## src/rtl/jtbubl_pkg.sv

```systemverilog
// Shared offsets and status layout for the JTBUBL main/sound communication port.
package jtbubl_pkg;

  localparam logic [1:0] CMD    = 2'd0;
  localparam logic [1:0] STAT   = 2'd1;
  localparam logic [1:0] NMIDIS = 2'd2;
  localparam logic [1:0] SRST   = 2'd3;

  localparam int unsigned CMD_PEND   = 0;
  localparam int unsigned REPLY_PEND = 1;
  localparam int unsigned OVR        = 2;

  // Field order puts ovr at bit 2 and cmd_pend at bit 0 of the status byte.
  typedef struct packed {
    logic ovr;
    logic reply_pend;
    logic cmd_pend;
  } flags_t;

  function automatic logic [7:0] status_byte(input flags_t f);
    return {5'b0, f};
  endfunction

endpackage

```

## src/rtl/jtbubl_sndcomm_strobe.sv

```systemverilog
// Turns a level chip select into a single-cycle write event and a read-end event on cs fall.
module jtbubl_sndcomm_strobe (
  input  logic clk,
  input  logic rst_n,
  input  logic cs,
  input  logic rnw,
  output logic wr_ev,
  output logic rd_end
);

  logic cs_q, valid_q, wr_done_q, rd_q;
  logic acc;

  // cs_q resets high so an access already in progress at reset release is ignored.
  always_comb begin
    acc    = cs & (~cs_q | valid_q);
    wr_ev  = acc & ~rnw & ~wr_done_q;
    rd_end = ~cs & rd_q;
  end

  always_ff @(posedge clk or negedge rst_n) begin
    if (!rst_n) begin
      cs_q      <= 1'b1;
      valid_q   <= 1'b0;
      wr_done_q <= 1'b0;
      rd_q      <= 1'b0;
    end else begin
      cs_q      <= cs;
      valid_q   <= acc;
      wr_done_q <= cs & (wr_done_q | wr_ev);
      rd_q      <= cs & (rd_q | (acc & rnw));
    end
  end

endmodule

```

## src/rtl/jtbubl_sndcomm.sv

```systemverilog
// Main-to-sound CPU command/reply latches, flags, NMI and sound reset.
// Define JTBUBL_SNDCOMM_SNDRST_EN to let main CPU offset-3 writes drive the sound reset.
module jtbubl_sndcomm
  import jtbubl_pkg::*;
#(
  parameter int unsigned RST_CYCLES = 240
) (
  input  logic       clk24,
  input  logic       rst_n,
  input  logic       main_cs,
  input  logic [1:0] main_addr,
  input  logic       main_rnw,
  input  logic [7:0] main_dout,
  output logic [7:0] main_din,
  input  logic       snd_cs,
  input  logic [1:0] snd_addr,
  input  logic       snd_rnw,
  input  logic [7:0] snd_dout,
  output logic [7:0] snd_din,
  output logic       snd_nmi_n,
  output logic       snd_rst_n
);

  logic       main_wr, main_rd_end, snd_wr, snd_rd_end;
  logic [1:0] main_addr_q, snd_addr_q;
  logic [7:0] cmd_latch_q, cmd_latch_d, reply_latch_q, reply_latch_d;
  flags_t     flags_q, flags_d;
  logic       nmi_en_q, nmi_en_d;
  logic       nmi_n_q;
  logic       srst_q, srst_d;
  logic [7:0] status;

  jtbubl_sndcomm_strobe u_main_strobe (
    .clk    (clk24),
    .rst_n  (rst_n),
    .cs     (main_cs),
    .rnw    (main_rnw),
    .wr_ev  (main_wr),
    .rd_end (main_rd_end)
  );

  jtbubl_sndcomm_strobe u_snd_strobe (
    .clk    (clk24),
    .rst_n  (rst_n),
    .cs     (snd_cs),
    .rnw    (snd_rnw),
    .wr_ev  (snd_wr),
    .rd_end (snd_rd_end)
  );

`ifdef JTBUBL_SNDCOMM_SNDRST_EN
  localparam logic [7:0] RstLoad = 8'(RST_CYCLES);

  logic [7:0] rst_cnt_q, rst_cnt_d;
  logic       srst_data_q, srst_data_d;
  logic       srst_wr;

  // Line stays low while the count runs, then follows the last written data[0].
  always_comb begin
    srst_wr     = main_wr && (main_addr == SRST);
    srst_data_d = srst_wr ? main_dout[0] : srst_data_q;
    rst_cnt_d   = rst_cnt_q;
    srst_d      = srst_q;
    if (srst_wr && !main_dout[0]) begin
      rst_cnt_d = RstLoad;
      srst_d    = 1'b0;
    end else if (rst_cnt_q > 8'd1) begin
      rst_cnt_d = rst_cnt_q - 8'd1;
      srst_d    = 1'b0;
    end else begin
      rst_cnt_d = 8'd0;
      srst_d    = srst_data_d;
    end
  end

  always_ff @(posedge clk24 or negedge rst_n) begin
    if (!rst_n) begin
      rst_cnt_q   <= RstLoad;
      srst_data_q <= 1'b1;
    end else begin
      rst_cnt_q   <= rst_cnt_d;
      srst_data_q <= srst_data_d;
    end
  end
`else
  always_comb srst_d = 1'b1;
`endif

  always_comb begin
    cmd_latch_d   = cmd_latch_q;
    reply_latch_d = reply_latch_q;
    flags_d       = flags_q;
    nmi_en_d      = nmi_en_q;

    // Clears first so that a same-cycle set wins.
    if (snd_rd_end && snd_addr_q == CMD)   flags_d.cmd_pend   = 1'b0;
    if (snd_rd_end && snd_addr_q == STAT)  flags_d.ovr        = 1'b0;
    if (main_rd_end && main_addr_q == CMD) flags_d.reply_pend = 1'b0;

    if (main_wr && main_addr == CMD) begin
      cmd_latch_d      = main_dout;
      flags_d.cmd_pend = 1'b1;
      if (flags_q.cmd_pend) flags_d.ovr = 1'b1;
    end

    if (snd_wr) begin
      unique case (snd_addr)
        CMD: begin
          reply_latch_d      = snd_dout;
          flags_d.reply_pend = 1'b1;
        end
        STAT:    nmi_en_d = 1'b1;
        NMIDIS:  nmi_en_d = 1'b0;
        default: ;
      endcase
    end

    if (!srst_q) begin
      flags_d  = '0;
      nmi_en_d = 1'b0;
    end
  end

  always_ff @(posedge clk24 or negedge rst_n) begin
    if (!rst_n) begin
      main_addr_q   <= CMD;
      snd_addr_q    <= CMD;
      cmd_latch_q   <= 8'd0;
      reply_latch_q <= 8'd0;
      flags_q       <= '0;
      nmi_en_q      <= 1'b0;
      nmi_n_q       <= 1'b1;
      srst_q        <= 1'b0;
    end else begin
      if (main_cs) main_addr_q <= main_addr;
      if (snd_cs)  snd_addr_q  <= snd_addr;
      cmd_latch_q   <= cmd_latch_d;
      reply_latch_q <= reply_latch_d;
      flags_q       <= flags_d;
      nmi_en_q      <= nmi_en_d;
      nmi_n_q       <= ~(flags_q.cmd_pend & nmi_en_q);
      srst_q        <= srst_d;
    end
  end

  always_comb begin
    status = status_byte(flags_q);
    case (main_addr)
      CMD:     main_din = reply_latch_q;
      STAT:    main_din = status;
      default: main_din = 8'hFF;
    endcase
    case (snd_addr)
      CMD:     snd_din = cmd_latch_q;
      STAT:    snd_din = status;
      default: snd_din = 8'hFF;
    endcase
  end

  assign snd_nmi_n = nmi_n_q;
  assign snd_rst_n = srst_q;

endmodule

```

## config.mk

```make
export PLATFORM = asap7
export DESIGN_NAME = jtbubl_sndcomm
export DESIGN_NICKNAME = d
export VERILOG_FILES = /design/src/rtl/jtbubl_pkg.sv /design/src/rtl/jtbubl_sndcomm_strobe.sv /design/src/rtl/jtbubl_sndcomm.sv
export SDC_FILE = /design/constraint.sdc
export NUM_CORES = 1
export LEC_CHECK = 0
export BUFFER_PORTS_ARGS = -buffer_cell BUFx2_ASAP7_75t_R
export CAP_MARGIN = 20
export CORE_ASPECT_RATIO = 0.75
export CORE_MARGIN = 1.5
export CORE_UTILIZATION = 45
export CORNER = TC
export CTS_CLUSTER_SIZE = 20
export DETAILED_ROUTE_END_ITERATION = 12
export HOLD_SLACK_MARGIN = 15.0
export PLACE_DENSITY = 0.72
export REMOVE_ABC_BUFFERS = 1
export SETUP_SLACK_MARGIN = 30.0
export SYNTH_ARGS = -nofsm -noshare
export SYNTH_HDL_FRONTEND = slang
export SYNTH_SLANG_ARGS = --single-unit
```

## constraint.sdc

```tcl
# times in ps, capacitances in fF
create_clock -name clk24 -period 380 [get_ports clk24]
set_input_delay 57 -clock clk24 [delete_from_list [all_inputs] [get_ports clk24]]
set_output_delay 57 -clock clk24 [all_outputs]
set_load 5 [all_outputs]
```

==> flow_summary.json, run 1 <==
{
  "dr_wl_m4_um": 49,
  "drt_iter0_drc": 56,
  "clock_tree.root_cell": "BUFx2_ASAP7_75t_R",
  "drtAntennaViolNets": 0,
  "wl_um": 483,
  "min_period_over_period": 0.7471,
  "arrival_ps": 227,
  "final_common_cell": "BUFx2_ASAP7_75t_R",
  "numClockSinks": 34,
  "worst_setup_path_start_kind": "flop",
  "cts_tree": "built",
  "outcome": "finished clean",
  "grt-ovfl-total": 0,
  "grt_setup_unrepaired": "false",
  "power.density_cell_area_nw_per_um2": 8028,
  "largest_net_degree_at_the_start_of_global_routing": 35,
  "detailroute.wirelength.m3_um": 201,
  "post-dp-hpwl_um": 381.8,
  "post_synth_num_cell_types": 23,
  "p_total_uw": 246.4,
  "end_kind": "output pin",
  "regToRegEndpoint": "reply_latch_q[2]",
  "worst-r2r-setup-slack_ps": 157,
  "numCtsBuffers": 5,
  "clock_tree.htree_level_count": 2,
  "power_leakage_uw": 0.01900,
  "fraction_of_layout_cells_with_a_size_suffix_above_1": 0.3672,
  "initial_util": 0.4658,
  "cp_data_required_time_ps": 323,
  "sequentialPowerShare": 0.474,
  "fin_worst_skew_ps": 4.950,
  "via_count": 1816,
  "m2Wirelength_um": 197,
  "place_congestion": 0.5376,
  "route.detailed.drc": 0,
  "numPortBuffers": 43,
  "fmax_mhz": 3522,
  "worst_setup_path_endpoint": "snd_din[0]",
  "layout_common_cells": "52 x BUFx2_ASAP7_75t_R, 35 x TIEHIx1_ASAP7_75t_R, 34 x DFFASRHQNx1_ASAP7_75t_R",
  "wl_per_cell_um": 1.599,
  "floorplan.core_area_um2": 52.65,
  "peakVddDrop_uv": 3071,
  "timing.critical_path.fanout_max": 5,
  "fin_tns_setup_ps": 0,
  "dp.cells": 292,
  "critical_path.cell_chain": "AND2x2 -> AO21x1 -> NAND2x1 -> BUFx2",
  "avgSynthCellArea_um2": 0.1418,
  "row_count": 23,
  "post_drt_via_cell_ratio": 6.013,
  "chipWidth_um": 11.52,
  "die_area_um2": 108.2,
  "timing.hold.worst.class": "in -> reg",
  "syn2layout_area_growth_pct": 25.15,
  "timing.critical_path.from": "flags_q[0]",
  "wire_length_of_the_first_global_routing_pass_um": 780,
  "p_sw_frac": 0.3363,
  "cts.reportedPaths.clkPinSlew_ps": 30,
  "worstSkewPairLatency_ps": 51,
  "chipHeight_um": 9.393,
  "clock_share_of_power": 0.219,
  "yosys_warnings": 1,
  "floorplan.io_pins": 44,
  "cts.repair_timing.setup_buffer_count": 0,
  "number_of_inserted_diodes": 0,
  "use_m4": 0.02367,
  "synth_seq_cells": 34,
  "max-cap-violations": 0,
  "pre_cts_ws_ps": 136.9,
  "postSynthCellCount": 173,
  "utilization": 0.5829,
  "total_switching_power_uw": 82.87,
  "synthesis.area_um2": 24.52,
  "cts_max_path_buffers": 2,
  "finish.net_count": 281,
  "detail_route.first_pass.iterations": 2,
  "setup.worst_path.class": "reg -> out",
  "layout_min_cycle_time_ps": 283.9,
  "worst-slew-pin-transition_ps": 158.9,
  "timing.critical_path.slowest_cell_delay_ps": 80,
  "report.final.hold_viol_count": 0,
  "first_global_vias": 1650,
  "power_report.internal_total_uw": 163.5,
  "finish.cell_count_without_fillers": 302,
  "startpoint_of_the_most_critical_hold_path": "main_dout[4]",
  "crit_path_top_delay_cell": "DFFASRHQNx1_ASAP7_75t_R",
  "worst_slew_margin": 0.5034,
  "grt_util_all_layers": 0.05585,
  "final-max-slew-violation-count": 0,
  "worst_r2r_path_depth": 4,
  "report.final.setup_viol": 0,
  "grt.busiest_layer": "M2",
  "grt_util_m3": 0.09138,
  "p_comb_frac": 0.307,
  "rr_startpoint": "u_snd_strobe.wr_done_q",
  "final_critical_path_setup_slack_ps": 96.09,
  "synth_seq_area_share": 0.5256,
  "use_m2": 0.1333
}
==> cell usage after synthesis <==
master	instances	area [um^2]
DFFASRHQNx1_ASAP7_75t_R	34	12.89
INVx1_ASAP7_75t_R	32	1.400
AO21x1_ASAP7_75t_R	27	2.362
OA21x2_ASAP7_75t_R	19	1.939
OR3x1_ASAP7_75t_R	11	0.9623
NAND2x1_ASAP7_75t_R	8	0.6998
AND2x2_ASAP7_75t_R	7	0.6124
AND3x1_ASAP7_75t_R	7	0.6124
AO21x2_ASAP7_75t_R	5	0.5103
NOR2x1_ASAP7_75t_R	4	0.3499
BUFx6f_ASAP7_75t_R	3	0.4374
OR2x2_ASAP7_75t_R	3	0.2624
INVx2_ASAP7_75t_R	2	0.1166
OA211x2_ASAP7_75t_R	2	0.2333
AND4x1_ASAP7_75t_R	1	0.1021
AND5x1_ASAP7_75t_R	1	0.1166
AO211x2_ASAP7_75t_R	1	0.2333
AOI21x1_ASAP7_75t_R	1	0.1166
BUFx3_ASAP7_75t_R	1	0.08748
NAND2x2_ASAP7_75t_R	1	0.1458
NOR2x2_ASAP7_75t_R	1	0.1458
OAI22x1_ASAP7_75t_R	1	0.1458
TIEHIx1_ASAP7_75t_R	1	0.04374
==> state kept, by name, indices dropped and copies added (netlist names) <==
name and cells:
u_snd_strobe.rd_q 1, cmd_latch_q 8, snd_addr_q 2, reply_latch_q 8, snd_rst_n 1, u_main_strobe.cs_q 1, main_addr_q 2, u_main_strobe.valid_q 1
u_snd_strobe.wr_done_q 1, nmi_en_q 1, snd_nmi_n 1, u_main_strobe.rd_q 1, u_snd_strobe.valid_q 1, u_main_strobe.wr_done_q 1, flags_q 3, u_snd_strobe.cs_q 1
==> layout make-up <==
type / count / area, um^2
multi-input cells: 100 / 9.550
clock inverters: 1 / 0.07290
fillers: 306 / 21.96
tie cells: 35 / 1.531
clock buffers: 7 / 0.5103
flip-flops and latches: 34 / 12.89
repair buffers: 45 / 3.281
well taps: 46 / 1.341
inverters: 34 / 1.516
==> repair_timing <==
| item | in CTS | in global routing |
|---|---|---|
| setup endpoints to repair | 0 | 0 |
| hold buffers | 2 | 0 |
| gates resized for setup | 0 | 0 |
| endpoints found under the hold margin | 2 | 0 |
==> critical path, delay by kind of cell (launching register included) <==
family          cells  cell delay, ps
compound gates      1              23
simple gates        2              43
buf+inv             1              30
flops               1              80
==> kinds of logic after synthesis <==
kind of cell / synth area share
AOI/OAI and AO/OA: 0.2259
DFF: 0.5256
other: 0.001784
and+or+nand+nor: 0.1635
buffers and inverters: 0.08323
==> worst min-delay path by stage <==
stage	endpoint	cells after the start
final	cmd_latch_q[4]	2
after global routing	cmd_latch_q[7]	2
after CTS	cmd_latch_q[4]	2
after detailed placement	main_addr_q[0]	2
after global placement	main_addr_q[0]	2
after floorplan	snd_nmi_n	0
==> stage by stage <==
stage | cell area, um^2 | hold WS, ps
floorplan | 25.49 | 30.33
global placement | 29.96 | 67.30
detailed placement | 29.96 | 69.40
CTS | 30.69 | 22.17
global route | 30.69 | 17.63
finish | 30.69 | 24.20
==> power by group through the flow <==
| stage | clock, uW | sequential [uW] | combinational (uW) |
|---|---|---|---|
| 6_report | 53.9 | 117 | 75.7 |
| 3_3_place_gp | 0 | 119 | 75.3 |
| 4_1_cts | 54.3 | 117 | 75.8 |
| 3_5_place_dp | 0 | 120 | 75.4 |
| 2_1_floorplan | 0 | 118 | 57.9 |
| 5_1_grt | 58.2 | 118 | 79.5 |
==> metal layers <==
layer  share of wire  vias to the layer above
M7                 0                        -
M6                 0                        0
M5             0.070                        0
M4              0.10                       39
M3              0.42                      123
M2              0.41                      963
M1                 -                      691
Power figures use the tool's default switching activity.
==> run 2, diff against run 1 <==
PLACE_DENSITY = 0.75   (was 0.72)
clock period = 230 ps   (was 380 ps; I/O delays follow)
==> run 2 against run 1 <==
Net effect:
- non-clock buffer count grew 40
- combinational power grew 110%
- the run now ends with negative setup slack unresolved
- register-to-register slack lost 150 ps
- largest cell class unchanged
==> flow_summary.json, run 2 (same netlist as run 1, synthesis figures left out) <==
{
  "floorplan.io_pins": 44,
  "finish.net_count": 323,
  "report.final.setup_viol": 6,
  "route.detailed.drc": 0,
  "worst-r2r-setup-slack_ps": 11,
  "grt_util_all_layers": 0.06555,
  "numCtsBuffers": 5,
  "setup.worst_path.class": "reg -> out",
  "timing.critical_path.fanout_max": 3,
  "reg_top3": "cmd_latch_q x8, reply_latch_q x8, flags_q x3",
  "wl_per_cell_um": 1.648,
  "number_of_inserted_diodes": 0,
  "clock_share_of_power": 0.247,
  "cts_max_path_buffers": 2,
  "clock_tree.htree_level_count": 2,
  "worst_slew_margin": 0.7594,
  "wl_um": 567,
  "worstSkewPairLatency_ps": 51,
  "chipWidth_um": 11.52,
  "end_kind": "output pin",
  "p_comb_frac": 0.343,
  "grt-ovfl-total": 0,
  "layout_min_cycle_time_ps": 247.3,
  "p_sw_frac": 0.3117,
  "drtAntennaViolNets": 0,
  "final_common_cell": "BUFx2_ASAP7_75t_R",
  "total_switching_power_uw": 146.5,
  "power_leakage_uw": 0.02460,
  "wire_length_of_the_first_global_routing_pass_um": 910,
  "finish.cell_count_without_fillers": 344,
  "worst_setup_path_start_kind": "flop",
  "max-cap-violations": 0,
  "post-dp-hpwl_um": 399.8,
  "numClockSinks": 34,
  "fmax_mhz": 4044,
  "power.density_cell_area_nw_per_um2": 13500,
  "fin_worst_skew_ps": 3.964,
  "p_total_uw": 470.1,
  "largest_net_degree_at_the_start_of_global_routing": 18,
  "cp_data_required_time_ps": 196,
  "worst-slew-pin-transition_ps": 77.00,
  "row_count": 23,
  "detail_route.first_pass.iterations": 4,
  "report.final.hold_viol_count": 0,
  "peakVddDrop_uv": 5000,
  "initial_util": 0.4658,
  "numPortBuffers": 43,
  "arrival_ps": 213,
  "dp.cells": 297,
  "place_congestion": 0.5198,
  "sequentialPowerShare": 0.410,
  "layout_common_cells": "50 x BUFx2_ASAP7_75t_R, 40 x BUFx3_ASAP7_75t_R, 35 x TIEHIx1_ASAP7_75t_R",
  "fraction_of_layout_cells_with_a_size_suffix_above_1": 0.4698,
  "syn2layout_area_growth_pct": 41.97,
  "via_count": 2017,
  "chipHeight_um": 9.393,
  "cts_tree": "built",
  "drt_iter0_drc": 16,
  "power_report.internal_total_uw": 323.5,
  "final_critical_path_setup_slack_ps": -17.26,
  "cts.reportedPaths.clkPinSlew_ps": 32,
  "floorplan.core_area_um2": 52.65,
  "violations_in_the_final_reports": "negative setup slack",
  "fin_tns_setup_ps": -85.33,
  "die_area_um2": 108.2,
  "grt_setup_unrepaired": "true",
  "outcome": "finished, violations left",
  "clock_tree.root_cell": "BUFx2_ASAP7_75t_R",
  "first_global_vias": 1868,
  "post_drt_via_cell_ratio": 5.863,
  "timing.hold.worst.class": "in -> reg",
  "min_period_over_period": 1.075,
  "final-max-slew-violation-count": 0
}
-- run 2: layout make-up --
| type | count | area [um^2] |
|---|---|---|
| multi-input cells | 102 | 9.827 |
| inverters | 34 | 1.560 |
| well taps | 46 | 1.341 |
| flip-flops and latches | 34 | 12.89 |
| clock buffers | 8 | 0.8165 |
| tie cells | 35 | 1.531 |
| repair buffers | 85 | 6.853 |
| fillers | 265 | 17.83 |
-- run 2: path summary, 6_finish.rpt --
check,startpoint,endpoint,cells after the start
setup reg to reg,u_snd_strobe.wr_done_q,flags_q[1],4
setup / recovery,flags_q[0],snd_din[0],4
hold / removal,main_dout[7],cmd_latch_q[7],3
min in group asynchronous,rst_n,snd_nmi_n,4
max in group asynchronous,rst_n,u_snd_strobe.valid_q,5
hold reg to reg,main_addr_q[0],main_addr_q[0],2
-- run 2: through the flow --
| step | hold WS (ps) | area (um^2) | worst slack [ps] | utilization |
|---|---|---|---|---|
| floorplan | 7.832 | 25.49 | 30.62 | - |
| global placement | 50.11 | 30.40 | 21.70 | 0.5774 |
| detailed placement | 50.05 | 30.40 | 19.63 | 0.5774 |
| CTS | 17.12 | 34.04 | -15.58 | 0.6466 |
| global route | 15.66 | 34.82 | -24.16 | 0.6613 |
| finish | 19.17 | 34.82 | -17.26 | 0.6613 |
-- run 2: layer usage --
| layer | part of all wire | vias up | wire length, um | global-route usage |
|---|---|---|---|---|
| M7 | 0 | - | 0 | 0 |
| M6 | 0 | 0 | 0 | 0 |
| M5 | 0.048 | 0 | 27 | 0.02016 |
| M4 | 0.12 | 32 | 67 | 0.02549 |
| M3 | 0.45 | 142 | 257 | 0.1216 |
| M2 | 0.38 | 1064 | 214 | 0.1542 |
| M1 | - | 779 | - | - |
-- run 2: power by group through the flow --
| stage | Combinational (uW) | Sequential (uW) | Clock (uW) |
|---|---|---|---|
| 5_1_grt | 168 | 194 | 121 |
| 4_1_cts | 150 | 192 | 115 |
| 3_5_place_dp | 127 | 197 | 0 |
| 2_1_floorplan | 95.7 | 195 | 0 |
| 3_3_place_gp | 126 | 197 | 0 |
| 6_report | 161 | 193 | 116 |
-- run 2: what timing repair did --
item	4_1_cts	5_1_grt
hold endpoints to repair	35	1
resized for setup	20	4
cloned	2	0
hold buffers	17	1
setup endpoints to repair	34	36
pin swaps	7	9
setup buffers	12	7
-- run 2: critical path, stage by stage, from the launching register on --
cell                     delay [ps]
DFFASRHQNx1_ASAP7_75t_R          72
AND2x2_ASAP7_75t_R               27
AO21x1_ASAP7_75t_R               23
NAND2x1_ASAP7_75t_R              12
BUFx3_ASAP7_75t_R                26
